===== src/rtl/led_panel_receiver_pkg.sv =====
// Shared LED panel definitions: geometry defaults, FM6126 latch counts, FSM encoding, pixel payload.
package led_panel_receiver_pkg;

  localparam int unsigned PANEL_W_DEF = 64;
  localparam int unsigned RGB_W       = 3;
  localparam int unsigned ADDR_W      = 5;
  localparam int unsigned X_W         = 6;
  localparam int unsigned REG_W       = 16;
  localparam int unsigned COL_CNT_W   = 7;
  localparam int unsigned LAT_CNT_W   = 4;
  localparam int unsigned DATA_W      = 2 * RGB_W + ADDR_W;

  // FM6126 register writes are signalled by the number of clocks latch stays high
  localparam int unsigned LAT_R1 = 11;
  localparam int unsigned LAT_R2 = 12;

  typedef enum logic [1:0] {
    ST_IDLE    = 2'd0,
    ST_PENDING = 2'd1,
    ST_STREAM  = 2'd2
  } rx_state_t;

  typedef struct packed {
    logic [RGB_W-1:0] rgb0;
    logic [RGB_W-1:0] rgb1;
  } pix_t;

endpackage


===== src/rtl/led_panel_receiver_if.sv =====
// Row pixel stream: valid/ready handshake carrying one column per beat.
interface led_panel_receiver_if;
  import led_panel_receiver_pkg::*;

  logic              out_valid;
  logic              out_ready;
  logic [X_W-1:0]    out_x;
  logic [ADDR_W-1:0] out_addr;
  logic [RGB_W-1:0]  out_rgb0;
  logic [RGB_W-1:0]  out_rgb1;

  modport master (output out_valid, out_x, out_addr, out_rgb0, out_rgb1, input out_ready);
  modport slave  (input out_valid, out_x, out_addr, out_rgb0, out_rgb1, output out_ready);

endinterface


===== src/rtl/led_panel_receiver_sync_edge.sv =====
// Multi-flop synchronizer for one asynchronous strobe plus rise/fall detect from one extra flop.
module led_panel_receiver_sync_edge #(
  parameter int unsigned SYNC_STAGES = 2
) (
  input  logic clk,
  input  logic resetn,
  input  logic d,
  output logic level,
  output logic rise_c,
  output logic fall_c
);

  logic [SYNC_STAGES-1:0] sync_q;
  logic                   prev_q;

  always_ff @(posedge clk or negedge resetn) begin
    if (!resetn) begin
      sync_q <= '0;
      prev_q <= 1'b0;
    end else begin
      sync_q <= {sync_q[SYNC_STAGES-2:0], d};
      prev_q <= sync_q[SYNC_STAGES-1];
    end
  end

  assign level  = sync_q[SYNC_STAGES-1];
  assign rise_c = level & ~prev_q;
  assign fall_c = ~level & prev_q;

endmodule


===== src/rtl/led_panel_receiver.sv =====
// HUB75 panel-side receiver: shifts columns, decodes FM6126 register writes, streams latched rows.
module led_panel_receiver
  import led_panel_receiver_pkg::*;
#(
  parameter int unsigned PANEL_W     = PANEL_W_DEF,
  parameter int unsigned SYNC_STAGES = 2
) (
  input  logic                 clk,
  input  logic                 resetn,
  input  logic [RGB_W-1:0]     hub_rgb0,
  input  logic [RGB_W-1:0]     hub_rgb1,
  input  logic [ADDR_W-1:0]    hub_addr,
  input  logic                 hub_blank,
  input  logic                 hub_latch,
  input  logic                 hub_sclk,
  led_panel_receiver_if.master stream,
  output logic                 reg_wr,
  output logic                 reg_sel,
  output logic [REG_W-1:0]     reg_data,
  output logic                 panel_blank,
  output logic                 row_len_err,
  output logic                 overrun,
  output logic                 latch_err
);

  localparam int unsigned IDX_W = (PANEL_W > 1) ? $clog2(PANEL_W) : 1;

  // Strobe synchronizers
  logic sclk_lvl, sclk_rise_c, sclk_fall_c;
  logic latch_lvl, latch_rise_c, latch_fall_c;
  logic blank_rise_c, blank_fall_c;

  led_panel_receiver_sync_edge #(.SYNC_STAGES(SYNC_STAGES)) u_sync_sclk (
    .clk(clk), .resetn(resetn), .d(hub_sclk),
    .level(sclk_lvl), .rise_c(sclk_rise_c), .fall_c(sclk_fall_c));

  led_panel_receiver_sync_edge #(.SYNC_STAGES(SYNC_STAGES)) u_sync_latch (
    .clk(clk), .resetn(resetn), .d(hub_latch),
    .level(latch_lvl), .rise_c(latch_rise_c), .fall_c(latch_fall_c));

  led_panel_receiver_sync_edge #(.SYNC_STAGES(SYNC_STAGES)) u_sync_blank (
    .clk(clk), .resetn(resetn), .d(hub_blank),
    .level(panel_blank), .rise_c(blank_rise_c), .fall_c(blank_fall_c));

  logic unused_edges;
  assign unused_edges = ^{sclk_lvl, sclk_fall_c, latch_rise_c, blank_rise_c};

  // Data bits share the strobe synchronizer depth so they line up with the sclk edge
  logic [SYNC_STAGES-1:0][DATA_W-1:0] data_sync_q;
  logic [DATA_W-1:0]                  data_s;
  pix_t                               pix_s;
  logic [ADDR_W-1:0]                  addr_s;

  always_ff @(posedge clk or negedge resetn) begin
    if (!resetn) data_sync_q <= '0;
    else         data_sync_q <= {data_sync_q[SYNC_STAGES-2:0], hub_rgb0, hub_rgb1, hub_addr};
  end

  assign data_s = data_sync_q[SYNC_STAGES-1];
  assign pix_s  = pix_t'(data_s[DATA_W-1:ADDR_W]);
  assign addr_s = data_s[ADDR_W-1:0];

  // Counters and shadow including this cycle's sclk edge, so a coincident latch fall sees it
  logic [COL_CNT_W-1:0] col_cnt_q, col_inc_c;
  logic [LAT_CNT_W-1:0] lat_cnt_q, lat_inc_c;
  logic [REG_W-1:0]     shadow_q, shadow_inc_c;

  always_comb begin
    col_inc_c    = col_cnt_q;
    lat_inc_c    = lat_cnt_q;
    shadow_inc_c = shadow_q;
    if (sclk_rise_c) begin
      if (col_cnt_q != '1)              col_inc_c = col_cnt_q + COL_CNT_W'(1);
      if (latch_lvl && lat_cnt_q != '1) lat_inc_c = lat_cnt_q + LAT_CNT_W'(1);
      shadow_inc_c = {shadow_q[REG_W-2:0], pix_s.rgb0[0]};
    end
  end

  logic is_r1_c, is_r2_c, row_latch_c, lat_bad_c;
  assign is_r1_c     = latch_fall_c && (lat_inc_c == LAT_CNT_W'(LAT_R1));
  assign is_r2_c     = latch_fall_c && (lat_inc_c == LAT_CNT_W'(LAT_R2));
  assign row_latch_c = latch_fall_c && (lat_inc_c == '0);
  assign lat_bad_c   = latch_fall_c && !(is_r1_c || is_r2_c || row_latch_c);

  // Column shift buffer and latched row buffer (no reset needed on contents)
  pix_t [PANEL_W-1:0] shift_buf_q, shift_nxt_c, row_buf_q;
  logic               capture_c;

  assign shift_nxt_c = sclk_rise_c ? {pix_s, shift_buf_q[PANEL_W-1:1]} : shift_buf_q;

  always_ff @(posedge clk) begin
    shift_buf_q <= shift_nxt_c;
    if (capture_c) row_buf_q <= shift_nxt_c;
  end

  // FSM state and registered stream outputs
  rx_state_t         state_q, state_nxt;
  logic              valid_q, valid_nxt;
  logic [X_W-1:0]    x_q, x_nxt;
  logic [ADDR_W-1:0] addr_q, addr_nxt;
  pix_t              pix_q, pix_nxt;

  always_comb begin
    state_nxt = state_q;
    valid_nxt = valid_q;
    x_nxt     = x_q;
    addr_nxt  = addr_q;
    pix_nxt   = pix_q;
    capture_c = 1'b0;
    case (state_q)
      ST_IDLE: begin
        if (row_latch_c) begin
          capture_c = 1'b1;
          state_nxt = ST_PENDING;
        end
      end
      ST_PENDING: begin
        if (blank_fall_c) begin
          state_nxt = ST_STREAM;
          addr_nxt  = addr_s;
          valid_nxt = 1'b1;
          x_nxt     = '0;
          pix_nxt   = row_buf_q[0];
        end
      end
      ST_STREAM: begin
        if (valid_q && stream.out_ready) begin
          if (x_q == X_W'(PANEL_W - 1)) begin
            valid_nxt = 1'b0;
            state_nxt = ST_IDLE;
          end else begin
            x_nxt   = x_q + X_W'(1);
            pix_nxt = row_buf_q[IDX_W'(x_nxt)];
          end
        end
      end
      default: begin
        state_nxt = ST_IDLE;
        valid_nxt = 1'b0;
      end
    endcase
  end

  always_ff @(posedge clk or negedge resetn) begin
    if (!resetn) begin
      state_q     <= ST_IDLE;
      valid_q     <= 1'b0;
      x_q         <= '0;
      addr_q      <= '0;
      pix_q       <= '0;
      col_cnt_q   <= '0;
      lat_cnt_q   <= '0;
      shadow_q    <= '0;
      reg_wr      <= 1'b0;
      reg_sel     <= 1'b0;
      reg_data    <= '0;
      row_len_err <= 1'b0;
      overrun     <= 1'b0;
      latch_err   <= 1'b0;
    end else begin
      state_q     <= state_nxt;
      valid_q     <= valid_nxt;
      x_q         <= x_nxt;
      addr_q      <= addr_nxt;
      pix_q       <= pix_nxt;
      col_cnt_q   <= latch_fall_c ? '0 : col_inc_c;
      lat_cnt_q   <= latch_fall_c ? '0 : lat_inc_c;
      shadow_q    <= shadow_inc_c;
      reg_wr      <= is_r1_c || is_r2_c;
      if (is_r1_c || is_r2_c) begin
        reg_sel  <= is_r2_c;
        reg_data <= shadow_inc_c;
      end
      row_len_err <= row_latch_c && (col_inc_c != COL_CNT_W'(PANEL_W));
      overrun     <= row_latch_c && (state_q != ST_IDLE);
      latch_err   <= lat_bad_c;
    end
  end

  assign stream.out_valid = valid_q;
  assign stream.out_x     = x_q;
  assign stream.out_addr  = addr_q;
  assign stream.out_rgb0  = pix_q.rgb0;
  assign stream.out_rgb1  = pix_q.rgb1;

endmodule


===== src/flat_wrapper.sv =====
// flat-port wrapper written by rule: the top's interface ports become plain ports
module led_panel_receiver_flat import led_panel_receiver_pkg::*;
#(
  parameter int unsigned PANEL_W     = PANEL_W_DEF,
  parameter int unsigned SYNC_STAGES = 2
)
  (clk, resetn, hub_rgb0, hub_rgb1, hub_addr, hub_blank, hub_latch, hub_sclk, reg_wr, reg_sel, reg_data, panel_blank, row_len_err, overrun, latch_err, stream_out_valid, stream_out_x, stream_out_addr, stream_out_rgb0, stream_out_rgb1, stream_out_ready);
  led_panel_receiver_if stream_i ();
  input  logic clk;
  input  logic resetn;
  input  logic [RGB_W-1:0] hub_rgb0;
  input  logic [RGB_W-1:0] hub_rgb1;
  input  logic [ADDR_W-1:0] hub_addr;
  input  logic hub_blank;
  input  logic hub_latch;
  input  logic hub_sclk;
  output logic reg_wr;
  output logic reg_sel;
  output logic [REG_W-1:0] reg_data;
  output logic panel_blank;
  output logic row_len_err;
  output logic overrun;
  output logic latch_err;
  output wire logic [$bits(stream_i.out_valid)-1:0] stream_out_valid;
  output wire logic [$bits(stream_i.out_x)-1:0] stream_out_x;
  output wire logic [$bits(stream_i.out_addr)-1:0] stream_out_addr;
  output wire logic [$bits(stream_i.out_rgb0)-1:0] stream_out_rgb0;
  output wire logic [$bits(stream_i.out_rgb1)-1:0] stream_out_rgb1;
  input wire logic [$bits(stream_i.out_ready)-1:0] stream_out_ready;
  assign stream_out_valid = stream_i.out_valid;
  assign stream_out_x = stream_i.out_x;
  assign stream_out_addr = stream_i.out_addr;
  assign stream_out_rgb0 = stream_i.out_rgb0;
  assign stream_out_rgb1 = stream_i.out_rgb1;
  assign stream_i.out_ready = stream_out_ready;
  led_panel_receiver #(.PANEL_W(PANEL_W), .SYNC_STAGES(SYNC_STAGES)) u_core (.clk(clk), .resetn(resetn), .hub_rgb0(hub_rgb0), .hub_rgb1(hub_rgb1), .hub_addr(hub_addr), .hub_blank(hub_blank), .hub_latch(hub_latch), .hub_sclk(hub_sclk), .stream(stream_i), .reg_wr(reg_wr), .reg_sel(reg_sel), .reg_data(reg_data), .panel_blank(panel_blank), .row_len_err(row_len_err), .overrun(overrun), .latch_err(latch_err));
endmodule

===== config.mk =====
export PLATFORM = asap7
export DESIGN_NAME = led_panel_receiver_flat
export DESIGN_NICKNAME = d
export VERILOG_FILES = /design/src/rtl/led_panel_receiver_pkg.sv /design/src/rtl/led_panel_receiver_if.sv /design/src/rtl/led_panel_receiver_sync_edge.sv /design/src/rtl/led_panel_receiver.sv /design/src/flat_wrapper.sv
export SDC_FILE = /design/constraint.sdc
export NUM_CORES = 1
export LEC_CHECK = 0
export CORE_ASPECT_RATIO = 0.6
export CORE_MARGIN = 1
export CORE_UTILIZATION = 32
export CORNER = BC
export CTS_CLUSTER_DIAMETER = 30
export DETAILED_ROUTE_END_ITERATION = 12
export DONT_BUFFER_PORTS = 1
export REMOVE_ABC_BUFFERS = 1
export SETUP_SLACK_MARGIN = 15.0
export SLEW_MARGIN = 5
export SYNTH_ARGS = -nofsm -noshare
export SYNTH_HDL_FRONTEND = slang
export SYNTH_SLANG_ARGS = --single-unit

===== constraint.sdc =====
# times in ps, capacitances in fF
create_clock -name clk -period 300 [get_ports clk]
set_clock_uncertainty 10 [all_clocks]
set_input_delay 60 -clock clk [delete_from_list [all_inputs] [get_ports clk]]
set_output_delay 60 -clock clk [all_outputs]
set_load 2 [all_outputs]

======== Word level (Yosys, flattened, before mapping) ========
Cells that the tools add are included.
word-level totals
  bits in registers ....................... 867
  input bits .............................. 17
  output and inout bits ................... 40
  word-level logic and storage cells ...... 351
cells by class
  add/subtract/negate cells ............... 3
  magnitude comparators ................... 1
  equality and inequality tests ........... 13
  muxes and demuxes ....................... 29
  bitwise logic cells ..................... 7
  reductions and logical operators ........ 19
operators by type and width
  cell                                                         number
  2-to-1 mux 384 bit                                           1
  2-to-1 mux 6 bit                                             7
  binary-select mux 6 bit (select 6 bit)                       1
  case mux 6 bit (2 select lines)                              2
  2-to-1 mux 7 bit                                             3
  2-to-1 mux 16 bit                                            1
  inequality test 7 bit (second input constant)                2
  2-to-1 mux 4 bit                                             3
  AND reduction 4 bit                                          3
  equality test 4 bit (second input constant)                  2
  logical AND 1 bit                                            8
  2-to-1 mux 2 bit                                             4
  inequality test 2 x 1 -> 1 bit (second input constant)       4
  adder 7 x 1 -> 7 bit (second input constant)                 1
  less-than comparator 6 x 7 -> 1 bit (second input constant)  1
  adder 6 x 1 -> 6 bit (second input constant)                 1
  equality test 6 bit (second input constant)                  1
  case mux 2 bit (3 select lines)                              1
  2-to-1 mux 1 bit                                             5
  adder 4 x 1 -> 4 bit (second input constant)                 1
  zero test 4 bit                                              1
  inequality test 4 bit (second input constant)                1
  NOT 1 bit                                                    4
  nonzero test 2 bit                                           2
  other kinds (9)                                              12

======== Logic depth before layout (Yosys ltp) ========
Gate-level depths: netlist of run 1.
  word-level depth ........................ 10
  mapped depth ............................ 11
  mapped depth without buffers ............ 7

======== Modules after synthesis ========
A second synthesis of run 1 with hierarchy kept.
unflattened totals
  cell total of the unflattened synthesis .. 3549
  area total of the unflattened synthesis .. 504.410 µm²
modules (own cells, without submodules)
  module                        times used  cells each  area each (µm²)  sequential area each (µm²)
  led_panel_receiver            1           3525        499.773          258.066
  led_panel_receiver_sync_edge  3           8           1.545            1.137

======== Least setup slack after synthesis of run 1 ========
Ideal clock, no wire load.
  path type ............................... register to register
  from .................................... register u_core.x_q[0] (netlist: u_core.stream.out_x[0])
  to ...................................... register u_core.pix_q, in the netlist u_core.stream.out_rgb0[0]
  arrival ................................. 228.1 ps
  path slack .............................. 47.1 ps
  cell stages (with the launch flop) ...... 12
  clock period less this slack ............ 252.9 ps
  cell sequence ........................... DFFASRHQNx1 -> BUFx3 -> BUFx3 -> BUFx2 -> BUFx2 -> AND2x2 -> AO21x1 -> AOI22x1 -> OAI22x1 -> OA21x2 -> AOI221x1 -> OA31x2
on the way
  word-level cells in the longest chain between the ends .. 6
ends and longest elaborated chain
  what                                    line                       RTL
  from (decl)                             led_panel_receiver.sv:99   logic [X_W-1:0] x_q, x_nxt;
  from (signal assigned)                  led_panel_receiver.sv:163  x_q <= x_nxt;
  adder 6 x 1 -> 6 bit                    led_panel_receiver.sv:132  x_nxt = x_q + X_W'(1);
  binary-select mux 6 bit (select 6 bit)  led_panel_receiver.sv:133  pix_nxt = row_buf_q[IDX_W'(x_nxt)];
  2-to-1 mux 6 bit (implied by the code)  led_panel_receiver.sv:133
  2-to-1 mux 6 bit                        led_panel_receiver.sv:128  if (x_q == X_W'(PANEL_W - 1)) begin
  2-to-1 mux 6 bit                        led_panel_receiver.sv:127  if (valid_q && stream.out_ready) begin
  case mux 6 bit (2 select lines)         led_panel_receiver.sv:110  case (state_q)
  to (signal assigned)                    led_panel_receiver.sv:165  pix_q <= pix_nxt;
  to (decl)                               led_panel_receiver.sv:101  pix_t pix_q, pix_nxt;
Several ways; a longest one is shown, not always the timed one. The select of a mux whose other input is x is not followed.
A chain may end at the register's enable or synchronous reset.

==> impl_metrics.json, run 1 <==
{
  "status": "finished, violations left",
  "violations": "negative setup slack",
  "synth-compound-area-share_pct": 24.9,
  "reg2reg_slack_ps": -9,
  "dieWidth_um": 53.5,
  "syn_avg_cell_area_um2": 0.146,
  "synth_fa_ha_area_share_pct": 0,
  "design_area_um2": 548,
  "final_cell_mix": "DFFHQNx1 (768), AO21x1 (504), AND3x1 (423), AOI21x1 (413), NOR2x1 (396)",
  "dieArea_um2": 1760,
  "crit_type": "reg2reg",
  "syn_area_um2": 508,
  "tightest_slew_ps": 316,
  "yosysTopAreaCell": "DFFHQNx1",
  "worstSetupEndpointType": "register",
  "syn_inst": 3477,
  "async_reset_ff_share_pct": 11.4,
  "ant_nets": 0,
  "startpoint": "u_core.u_sync_sclk.sync_q[1]",
  "insertion_delay_ps": 73,
  "synth-main-ff-cell": "DFFHQNx1",
  "reg2reg_from": "u_core.u_sync_sclk.sync_q[1]",
  "maxCapViolations": 0,
  "io_buffers": 0,
  "cts.sinks": 867,
  "areaGrowthSynthToFinish_pct": 7.84,
  "synth-seq-cells": 867,
  "fin_nets": 3561,
  "worstSetupEndpoint": "u_core.row_buf_q[97]",
  "synth_warnings": 1,
  "dp.cells": 3762,
  "synth-simple-area-share_pct": 18.2,
  "die_h_um": 32.9,
  "dp_hpwl_um": 6610,
  "worstReg2RegEnd": "u_core.row_buf_q[97]",
  "cts_tree": "built",
  "final_common_cell": "DFFHQNx1",
  "vias": 31400,
  "postLayoutCoreUtil_pct": 34.7,
  "setup_tns_ps": -8.59,
  "root_buffer": "BUFx16f",
  "ioPinCount": 57,
  "synth.distinct_cells": 40,
  "first_pass_iters": 4,
  "highest_layer": "M5",
  "ys_top_cells_by_area": "DFFHQNx1 (44%), AOI21x1 (9.5%), AO21x1 (8.7%)",
  "htreeDepth": 2,
  "wl_um": 10500,
  "maxSlewViolCount": 0,
  "reg2reg_depth": 6,
  "synth_comb_area_leader": "compound AO/OA/AOI/OAI gates",
  "first_global_vias": 27700,
  "max-vdd-ir-drop_mv": 9.57,
  "crit_arrival_ps": 359,
  "clk_pin_slew_ps": 17,
  "n_antenna_cell": 0,
  "grt_setup_unrepaired": "yes",
  "synth_xor_area_share_pct": 0.221,
  "period_share_pct": 103,
  "m3_length_um": 4360,
  "place_congestion": 0.553,
  "fmax_ghz": 3.24,
  "avgRoutedWirePerCell_um": 2.67,
  "drive_above_1_share_pct": 18.0,
  "critPathRequiredTime_ps": 350,
  "drt-initial-drc-count": 791,
  "p_per_area_nw_per_um2": 29900,
  "period_needed_ps": 309,
  "hold_path_class": "in2async",
  "slew-limit-headroom_pct": 1.17,
  "wl_m2_um": 5060,
  "setup-violations-final": 1,
  "grt_max_degree": 110,
  "gr-total-overflow": 0,
  "drc": 0,
  "finalWorstSetupSlack_ps": -8.59,
  "fin_cells": 3920,
  "p_leak_nw": 337,
  "grt_pass1_wl_um": 15800,
  "cp_max_fo": 79,
  "vias_per_cell": 8.01,
  "hold_violations": 0,
  "yosysTopAreaCellShare_pct": 44.0,
  "postPlaceCellArea_um2": 517,
  "hold_slack_ps": 7.67,
  "start_util_pct": 32.1,
  "cts_buffers": 40,
  "grt.total_usage_pct": 6.93,
  "core_area_um2": 1580,
  "synth.yosys.seq_area_share_pct": 51.4,
  "start_kind": "register",
  "wl_m4_um": 900,
  "fp-row-count": 114,
  "cts_max_path_buffers": 3
}
-- power breakdown --
| part | total, mW | internal (mW) | switching [mW] | leakage (nW) |
|---|---|---|---|---|
| sequential | 7.34 | 6.42 | 0.923 | 115 |
| clock | 3.60 | 2.06 | 1.54 | 21.8 |
| combinational | 5.43 | 3.03 | 2.40 | 200 |
| total | 16.4 | 11.5 | 4.87 | 337 |
-- registers in the layout (all words and copies together) (netlist names), 2 cells and up --
| signal | cells |
|---|---|
| u_core.col_cnt_q | 7 |
| u_core.data_s | 11 |
| u_core.data_sync_q | 11 |
| u_core.lat_cnt_q | 4 |
| u_core.reg_data | 16 |
| u_core.row_buf_q | 384 |
| u_core.shadow_q | 16 |
| u_core.shift_buf_q | 384 |
| u_core.state_q | 2 |
| u_core.stream.out_addr | 5 |
| u_core.stream.out_rgb0 | 3 |
| u_core.stream.out_rgb1 | 3 |
| u_core.stream.out_x | 6 |
| u_core.u_sync_blank.sync_q | 2 |
| u_core.u_sync_latch.sync_q | 2 |
| u_core.u_sync_sclk.sync_q | 2 |
-- cell usage after synthesis, types with 49 or more instances --
cell and instances:
OA211x2 60, DFFHQNx1 768, INVx1 82, NOR2x1 396, DFFASRHQNx1 99, AND2x2 128, BUFx3 49, AOI21x1 413
AND3x1 425, BUFx2 247, AO21x1 504, OA21x2 51
-- worst min path at each step --
stage,from,endpoint,slack [ps]
detailed placement,u_core.data_sync_q[2],u_core.data_s[2],21
CTS,hub_rgb1[2],u_core.data_sync_q[7],0.4
global route,hub_addr[4],u_core.data_sync_q[4],4
finish,resetn,u_core.data_sync_q[4],8
floorplan,u_core.data_sync_q[0],u_core.data_s[0],21
global placement,u_core.data_sync_q[1],u_core.data_s[1],21
-- final cells by class --
class | instances | area (um2)
multi-input combinational | 2225 | 221
fill | 6935 | 1030
clock buffer | 64 | 20.7
tie | 99 | 4.33
tap | 344 | 10.0
sequential | 867 | 261
inverter | 84 | 3.98
timing repair buffer | 227 | 25.9
clock inverter | 10 | 1.05
-- metrics by stage --
stage                     total power, mW  worst slack (ps)
after global routing                 16.8              4.64
after detailed placement             12.7              7.99
after global placement               12.7              9.10
final                                16.4             -8.59
after CTS                            16.3              11.5
after floorplan                      12.3             -6007
-- worst max-delay path: stages (launching register included) --
cell and delay, ps:
DFFASRHQNx1 52, INVx6 11, BUFx12f 16, BUFx12f 16, AND3x4 71, AOI21x1 13
AO21x1 16
-- timing repair --
action / CTS / global route
pin swaps: 0 / 6
gates cloned: 0 / 3
setup buffers: 6 / 15
endpoints found under the hold margin: 113 / 0
hold buffers: 60 / 0
endpoints found under the setup margin: 9 / 105
-- cell families after synthesis --
kind of cell	count (synthesis)
AND/OR/NAND/NOR	1049
other	1
AO/OA/AOI/OAI	1168
buffers and inverters	385
flip-flops	867
XOR/XNOR	7
-- layer usage --
| metal | track usage [%] | up-vias |
|---|---|---|
| M1 | - | 12000 |
| M2 | 19.7 | 17800 |
| M3 | 11.8 | 1440 |
| M4 | 1.84 | 145 |
| M5 | 0.778 | 0 |
| M6 | 0 | 0 |
| M7 | 0 | - |
Power figures use the tool's default switching activity.
==> run 2: changes to the inputs <==
--- a/config.mk
+++ b/config.mk
@@ -12,8 +12,11 @@
 export CTS_CLUSTER_DIAMETER = 30
 export DETAILED_ROUTE_END_ITERATION = 12
 export DONT_BUFFER_PORTS = 1
+export PLACE_DENSITY_LB_ADDON = 0.3
+export RECOVER_POWER = 100
 export REMOVE_ABC_BUFFERS = 1
 export SETUP_SLACK_MARGIN = 15.0
+export SKIP_LAST_GASP = 1
 export SLEW_MARGIN = 5
 export SYNTH_ARGS = -nofsm -noshare
 export SYNTH_HDL_FRONTEND = slang
==> run 2 against run 1 <==
The flow finishes with violations (max-slew violations, negative setup slack). Sequential power hardly changed. First-iteration DRC count grew 4.7%. Non-clock buffer count rose by 10. Critical endpoint is now u_core.row_buf_q[330]. Die area is the same. Via count increased by 0.45%. Critical path type unchanged. Count of clock-buffer cells in the layout is the same. Utilization is 0.14 points higher. Power is 2.3% higher. Final cell count grew 0.31%. Sequential cell count unchanged. Fmax rose by 2.7%. Largest power group unchanged.
==> impl_metrics.json, run 2 (synthesized netlist as in run 1, its figures left out) <==
{
  "crit_arrival_ps": 350,
  "clk_pin_slew_ps": 18,
  "dieArea_um2": 1760,
  "drt-initial-drc-count": 828,
  "ioPinCount": 57,
  "cts_buffers": 41,
  "dieWidth_um": 53.5,
  "wl_um": 10900,
  "cp_max_fo": 80,
  "crit_type": "reg2reg",
  "reg_top3": "u_core.row_buf_q x384, u_core.shift_buf_q x384",
  "cts.sinks": 867,
  "tightest_slew_ps": 381,
  "io_buffers": 0,
  "final_common_cell": "DFFHQNx1",
  "slew-limit-headroom_pct": -18.9,
  "multi_input_area_um2": 221,
  "place_congestion": 0.549,
  "gr-total-overflow": 0,
  "grt_max_degree": 117,
  "avgRoutedWirePerCell_um": 2.76,
  "maxCapViolations": 0,
  "critPathRequiredTime_ps": 350,
  "hold_violations": 0,
  "hold_path_class": "in2reg",
  "insertion_delay_ps": 75,
  "start_util_pct": 32.1,
  "ant_nets": 0,
  "htreeDepth": 2,
  "design_area_um2": 550,
  "fp-row-count": 114,
  "vias": 31500,
  "finalWorstSetupSlack_ps": -0.395,
  "drive_above_1_share_pct": 18.1,
  "setup_tns_ps": -0.395,
  "max-vdd-ir-drop_mv": 9.08,
  "hold_depth": 4,
  "status": "finished, violations left",
  "first_pass_iters": 4,
  "period_share_pct": 100,
  "dp_hpwl_um": 6610,
  "cts_tree": "built",
  "drc": 0,
  "die_h_um": 32.9,
  "fin_nets": 3572,
  "p_per_area_nw_per_um2": 30400,
  "cts_max_path_buffers": 3,
  "fin_cells": 3932,
  "setup-violations-final": 1,
  "vias_per_cell": 8.02,
  "grt_setup_unrepaired": "yes",
  "reg2reg_depth": 6,
  "reg2reg_slack_ps": -0.4,
  "final_cell_mix": "DFFHQNx1 (768), AO21x1 (504), AND3x1 (424), AOI21x1 (413), NOR2x1 (395)",
  "start_kind": "register",
  "postLayoutCoreUtil_pct": 34.8,
  "areaGrowthSynthToFinish_pct": 8.26,
  "period_needed_ps": 300,
  "n_antenna_cell": 0,
  "grt_pass1_wl_um": 16100,
  "dp.cells": 3745,
  "maxSlewViolCount": 67,
  "p_leak_nw": 336,
  "grt.total_usage_pct": 7.12,
  "fmax_ghz": 3.33,
  "worstSetupEndpointType": "register",
  "fillers": 6980,
  "root_buffer": "BUFx16f",
  "regArea_um2": 261,
  "postPlaceCellArea_um2": 515,
  "core_area_um2": 1580,
  "first_global_vias": 27500,
  "violations": "max-slew violations, negative setup slack"
}
## run 2: changes by cell type in the layout (fill, tap and decap cells not counted), moves of 4 or more
| cell | before | now |
|---|---|---|
| BUFx4f | 14 | 9 |
| BUFx2 | 67 | 81 |
| BUFx24 | 38 | 42 |
| BUFx12f | 12 | 8 |
| BUFx3 | 77 | 83 |
| BUFx6f | 66 | 57 |
## run 2: path summary, 6_finish.rpt
path                                               start                            end
setup / recovery            u_core.u_sync_sclk.sync_q[1]          u_core.row_buf_q[330]
hold / removal                                 hub_latch  u_core.u_sync_latch.sync_q[0]
setup reg to reg            u_core.u_sync_sclk.sync_q[1]          u_core.row_buf_q[330]
hold reg to reg            u_core.u_sync_blank.sync_q[0]  u_core.u_sync_blank.sync_q[1]
max in group asynchronous                         resetn          u_core.data_sync_q[5]
min in group asynchronous                         resetn             u_core.row_len_err
## run 2: stage by stage
stage / hold WS [ps] / power, mW / setup WS, ps
3_3_place_gp: 21.0 / 12.8 / 19.1
6_report: 12.3 / 16.8 / -0.395
3_5_place_dp: 21.1 / 12.7 / 16.8
4_1_cts: 0.350 / 16.6 / 15.2
5_1_grt: 2.80 / 17.2 / -4.90
2_1_floorplan: 20.8 / 12.3 / -6007
## run 2: layout make-up
class                           count  area share [%]
Clock buffer                       64            4.03
Clock inverter                     12           0.418
Inverter                           84           0.715
Multi-Input combinational cell   2225            40.1
Sequential cell                   867            47.5
Tap cell                          344            1.82
Tie cell                           99           0.787
Timing Repair Buffer              237            4.62
## run 2: worst max-delay path: stages (launching register included)
cell,delay (ps)
DFFASRHQNx1,53
INVx6,9
NAND2x1,13
BUFx2,29
BUFx6f,27
AOI21x1,36
AO21x1,18
## run 2: metal layers
| layer | GRT usage, % | vias up | wire length, um |
|---|---|---|---|
| M3 | 12.0 | 1323 | 4440 |
| M4 | 1.33 | 145 | 828 |
| M1 | - | 12100 | - |
| M7 | 0 | - | 0 |
| M6 | 0 | 0 | 0 |
| M2 | 20.8 | 18000 | 5420 |
| M5 | 0.914 | 0 | 174 |
## run 2: what timing repair did
action / in CTS / in global routing
endpoints found under the setup margin: 9 / 56
hold buffers: 71 / 0
setup buffers: 13 / 18
pin swaps: 5 / 15
endpoints found under the hold margin: 113 / 0
cloned: 1 / 8
## run 2: report_power, final
group | switching (mW) | internal, mW
logic | 2.50 | 3.11
clock network | 1.59 | 2.23
registers | 0.904 | 6.42
==> run 3: changes to the inputs <==
--- a/config.mk
+++ b/config.mk
@@ -7,7 +7,7 @@
 export LEC_CHECK = 0
 export CORE_ASPECT_RATIO = 0.6
 export CORE_MARGIN = 1
-export CORE_UTILIZATION = 32
+export CORE_UTILIZATION = 65
 export CORNER = BC
 export CTS_CLUSTER_DIAMETER = 30
 export DETAILED_ROUTE_END_ITERATION = 12
==> constraint.sdc (replaced) <==
# times in ps, capacitances in fF
create_clock -name clk -period 370 [get_ports clk]
set_clock_uncertainty 10 [all_clocks]
set_input_delay 74 -clock clk [delete_from_list [all_inputs] [get_ports clk]]
set_output_delay 74 -clock clk [all_outputs]
set_load 2 [all_outputs]
==> run 3 against run 2 <==
The flow finishes with violations (max-capacitance violations, max-slew violations). Final cell count decreased by 7.0%. First-iteration DRC count rose by 23%. Sequential power is 19% lower. Count of clock-buffer cells in the layout down 2. Largest power group unchanged.
==> impl_metrics.json, run 3 (synthesized netlist as in run 1, its figures left out) <==
{
  "place_congestion": 0.589,
  "max-vdd-ir-drop_mv": 9.77,
  "dp_hpwl_um": 5870,
  "cp_max_fo": 65,
  "critPathRequiredTime_ps": 428,
  "worstSetupEndpointType": "register",
  "grt_pass1_wl_um": 15000,
  "vias_per_cell": 8.61,
  "ant_nets": 0,
  "maxSlewViolCount": 229,
  "slew-limit-headroom_pct": -40.7,
  "slowest_stage": "DFFASRHQNx1",
  "dieArea_um2": 902,
  "fp-row-count": 79,
  "wl_um": 9580,
  "period_share_pct": 97.5,
  "maxCapViolations": 1,
  "hold_violations": 0,
  "htreeDepth": 2,
  "fmax_ghz": 2.77,
  "setup-violations-final": 0,
  "insertion_delay_ps": 78,
  "hold_slack_ps": 9.19,
  "die_h_um": 23.7,
  "startpoint": "u_core.u_sync_sclk.sync_q[1]",
  "core_area_um2": 769,
  "p_leak_nw": 314,
  "status": "finished, violations left",
  "n_antenna_cell": 0,
  "clk_pin_slew_ps": 18,
  "crit_type": "reg2reg",
  "p_per_area_nw_per_um2": 23800,
  "reg_top3": "u_core.row_buf_q x384, u_core.shift_buf_q x384",
  "tightest_slew_ps": 450,
  "gr-total-overflow": 0,
  "post-place-ws_ps": 37.1,
  "avgRoutedWirePerCell_um": 2.62,
  "areaGrowthSynthToFinish_pct": 3.03,
  "cts_buffers": 38,
  "grt.total_usage_pct": 12.6,
  "reg2reg_from": "u_core.u_sync_sclk.sync_q[1]",
  "postLayoutCoreUtil_pct": 68.1,
  "fillers": 3499,
  "start_kind": "register",
  "first_pass_iters": 4,
  "slowest_delay_ps": 52,
  "start_util_pct": 66.1,
  "hold_path_class": "in2reg",
  "drt-initial-drc-count": 1018,
  "violations": "max-capacitance violations, max-slew violations",
  "cts.sinks": 867,
  "fin_nets": 3445,
  "final_cell_mix": "DFFHQNx1 (768), AO21x1 (504), AND3x1 (424), AOI21x1 (413), NOR2x1 (396)",
  "cts_max_path_buffers": 3,
  "first_global_vias": 28900,
  "grt_max_degree": 167,
  "crit_path_cell_trace": "INVx6 > NAND2x1 > OA21x2 > AND5x1 > AND3x4 > BUFx6f > NOR2x1 > AO21x1",
  "drc": 0,
  "period_needed_ps": 361,
  "root_buffer": "BUFx8",
  "cts_tree": "built",
  "min_from": "hub_rgb0[1]",
  "ioPinCount": 57,
  "drive_above_1_share_pct": 15.0,
  "crit_arrival_ps": 419,
  "finalWorstSetupSlack_ps": 9.07,
  "design_power_total_mw": 12.5,
  "final_common_cell": "DFFHQNx1",
  "dieWidth_um": 38.1,
  "io_buffers": 0,
  "grt_setup_unrepaired": "no",
  "vias": 31500
}
[run 3: cell count changes in the layout (fill, tap and decap cells not counted), sizes merged]
cell / delta
AND3: -1
BUF: -125
CKINVDC: -4
[run 3: critical path: cells and delay by family (launching register included)]
| kind | cells | cell delay [ps] |
|---|---|---|
| AO/OA/AOI/OAI | 2 | 45 |
| flip-flops | 1 | 52 |
| buffers and inverters | 2 | 59 |
| AND/OR/NAND/NOR | 4 | 138 |
[run 3: per-stage QoR]
stage	cells	area, um2	setup TNS (ps)
after CTS	3656	524	0
final	3656	524	0
after global placement	3542	505	0
after global routing	3656	524	0
after detailed placement	3542	505	0
after floorplan	3274	490	-3985720
[run 3: layout make-up]
type | instances | area (um2) | share of cell area [%]
clock buffers | 62 | 15.5 | 2.96
clock inverters | 8 | 0.904 | 0.173
inverters | 84 | 3.79 | 0.724
multi-input cells | 2224 | 220 | 42.0
flip-flops and latches | 867 | 261 | 49.9
well taps | 198 | 5.77 | 1.10
tie cells | 99 | 4.33 | 0.827
repair buffers | 114 | 11.9 | 2.27
[run 3: per-layer routing]
| layer | track usage [%] | up-vias | wire length, um | share of wire, % |
|---|---|---|---|---|
| M1 | - | 11800 | - | - |
| M2 | 32.9 | 17300 | 3700 | 39 |
| M3 | 23.7 | 2175 | 4400 | 46 |
| M4 | 3.56 | 179 | 1300 | 14 |
| M5 | 1.74 | 6 | 173 | 1.8 |
| M6 | 0 | 0 | 2 | 0.021 |
| M7 | 0 | - | 0 | 0 |
[run 3: final timing paths]
| kind | to | slack (ps) | cells past startpoint |
|---|---|---|---|
| worst min register to register | u_core.data_s[10] | 12 | 1 |
| worst max register to register | u_core.row_buf_q[92] | 9 | 8 |
| worst max-delay path | u_core.row_buf_q[92] | 9 | 8 |
| min in group asynchronous | u_core.overrun | 63 | 2 |
| max in group asynchronous | u_core.reg_data[13] | 175 | 2 |
| worst min-delay path | u_core.data_sync_q[9] | 9 | 3 |
[run 3: where the power goes]
group          total, mW  internal [mW]  switching [mW]
sequential          5.95           5.20           0.749
combinational       4.17           2.27            1.90
clock               2.36           1.17            1.19
[run 3: what timing repair did]
action                                  4_1_cts  5_1_grt
hold endpoints to repair                    113        0
setup buffers                                 0        0
endpoints found under the setup margin        0        1
hold buffers                                 44        0
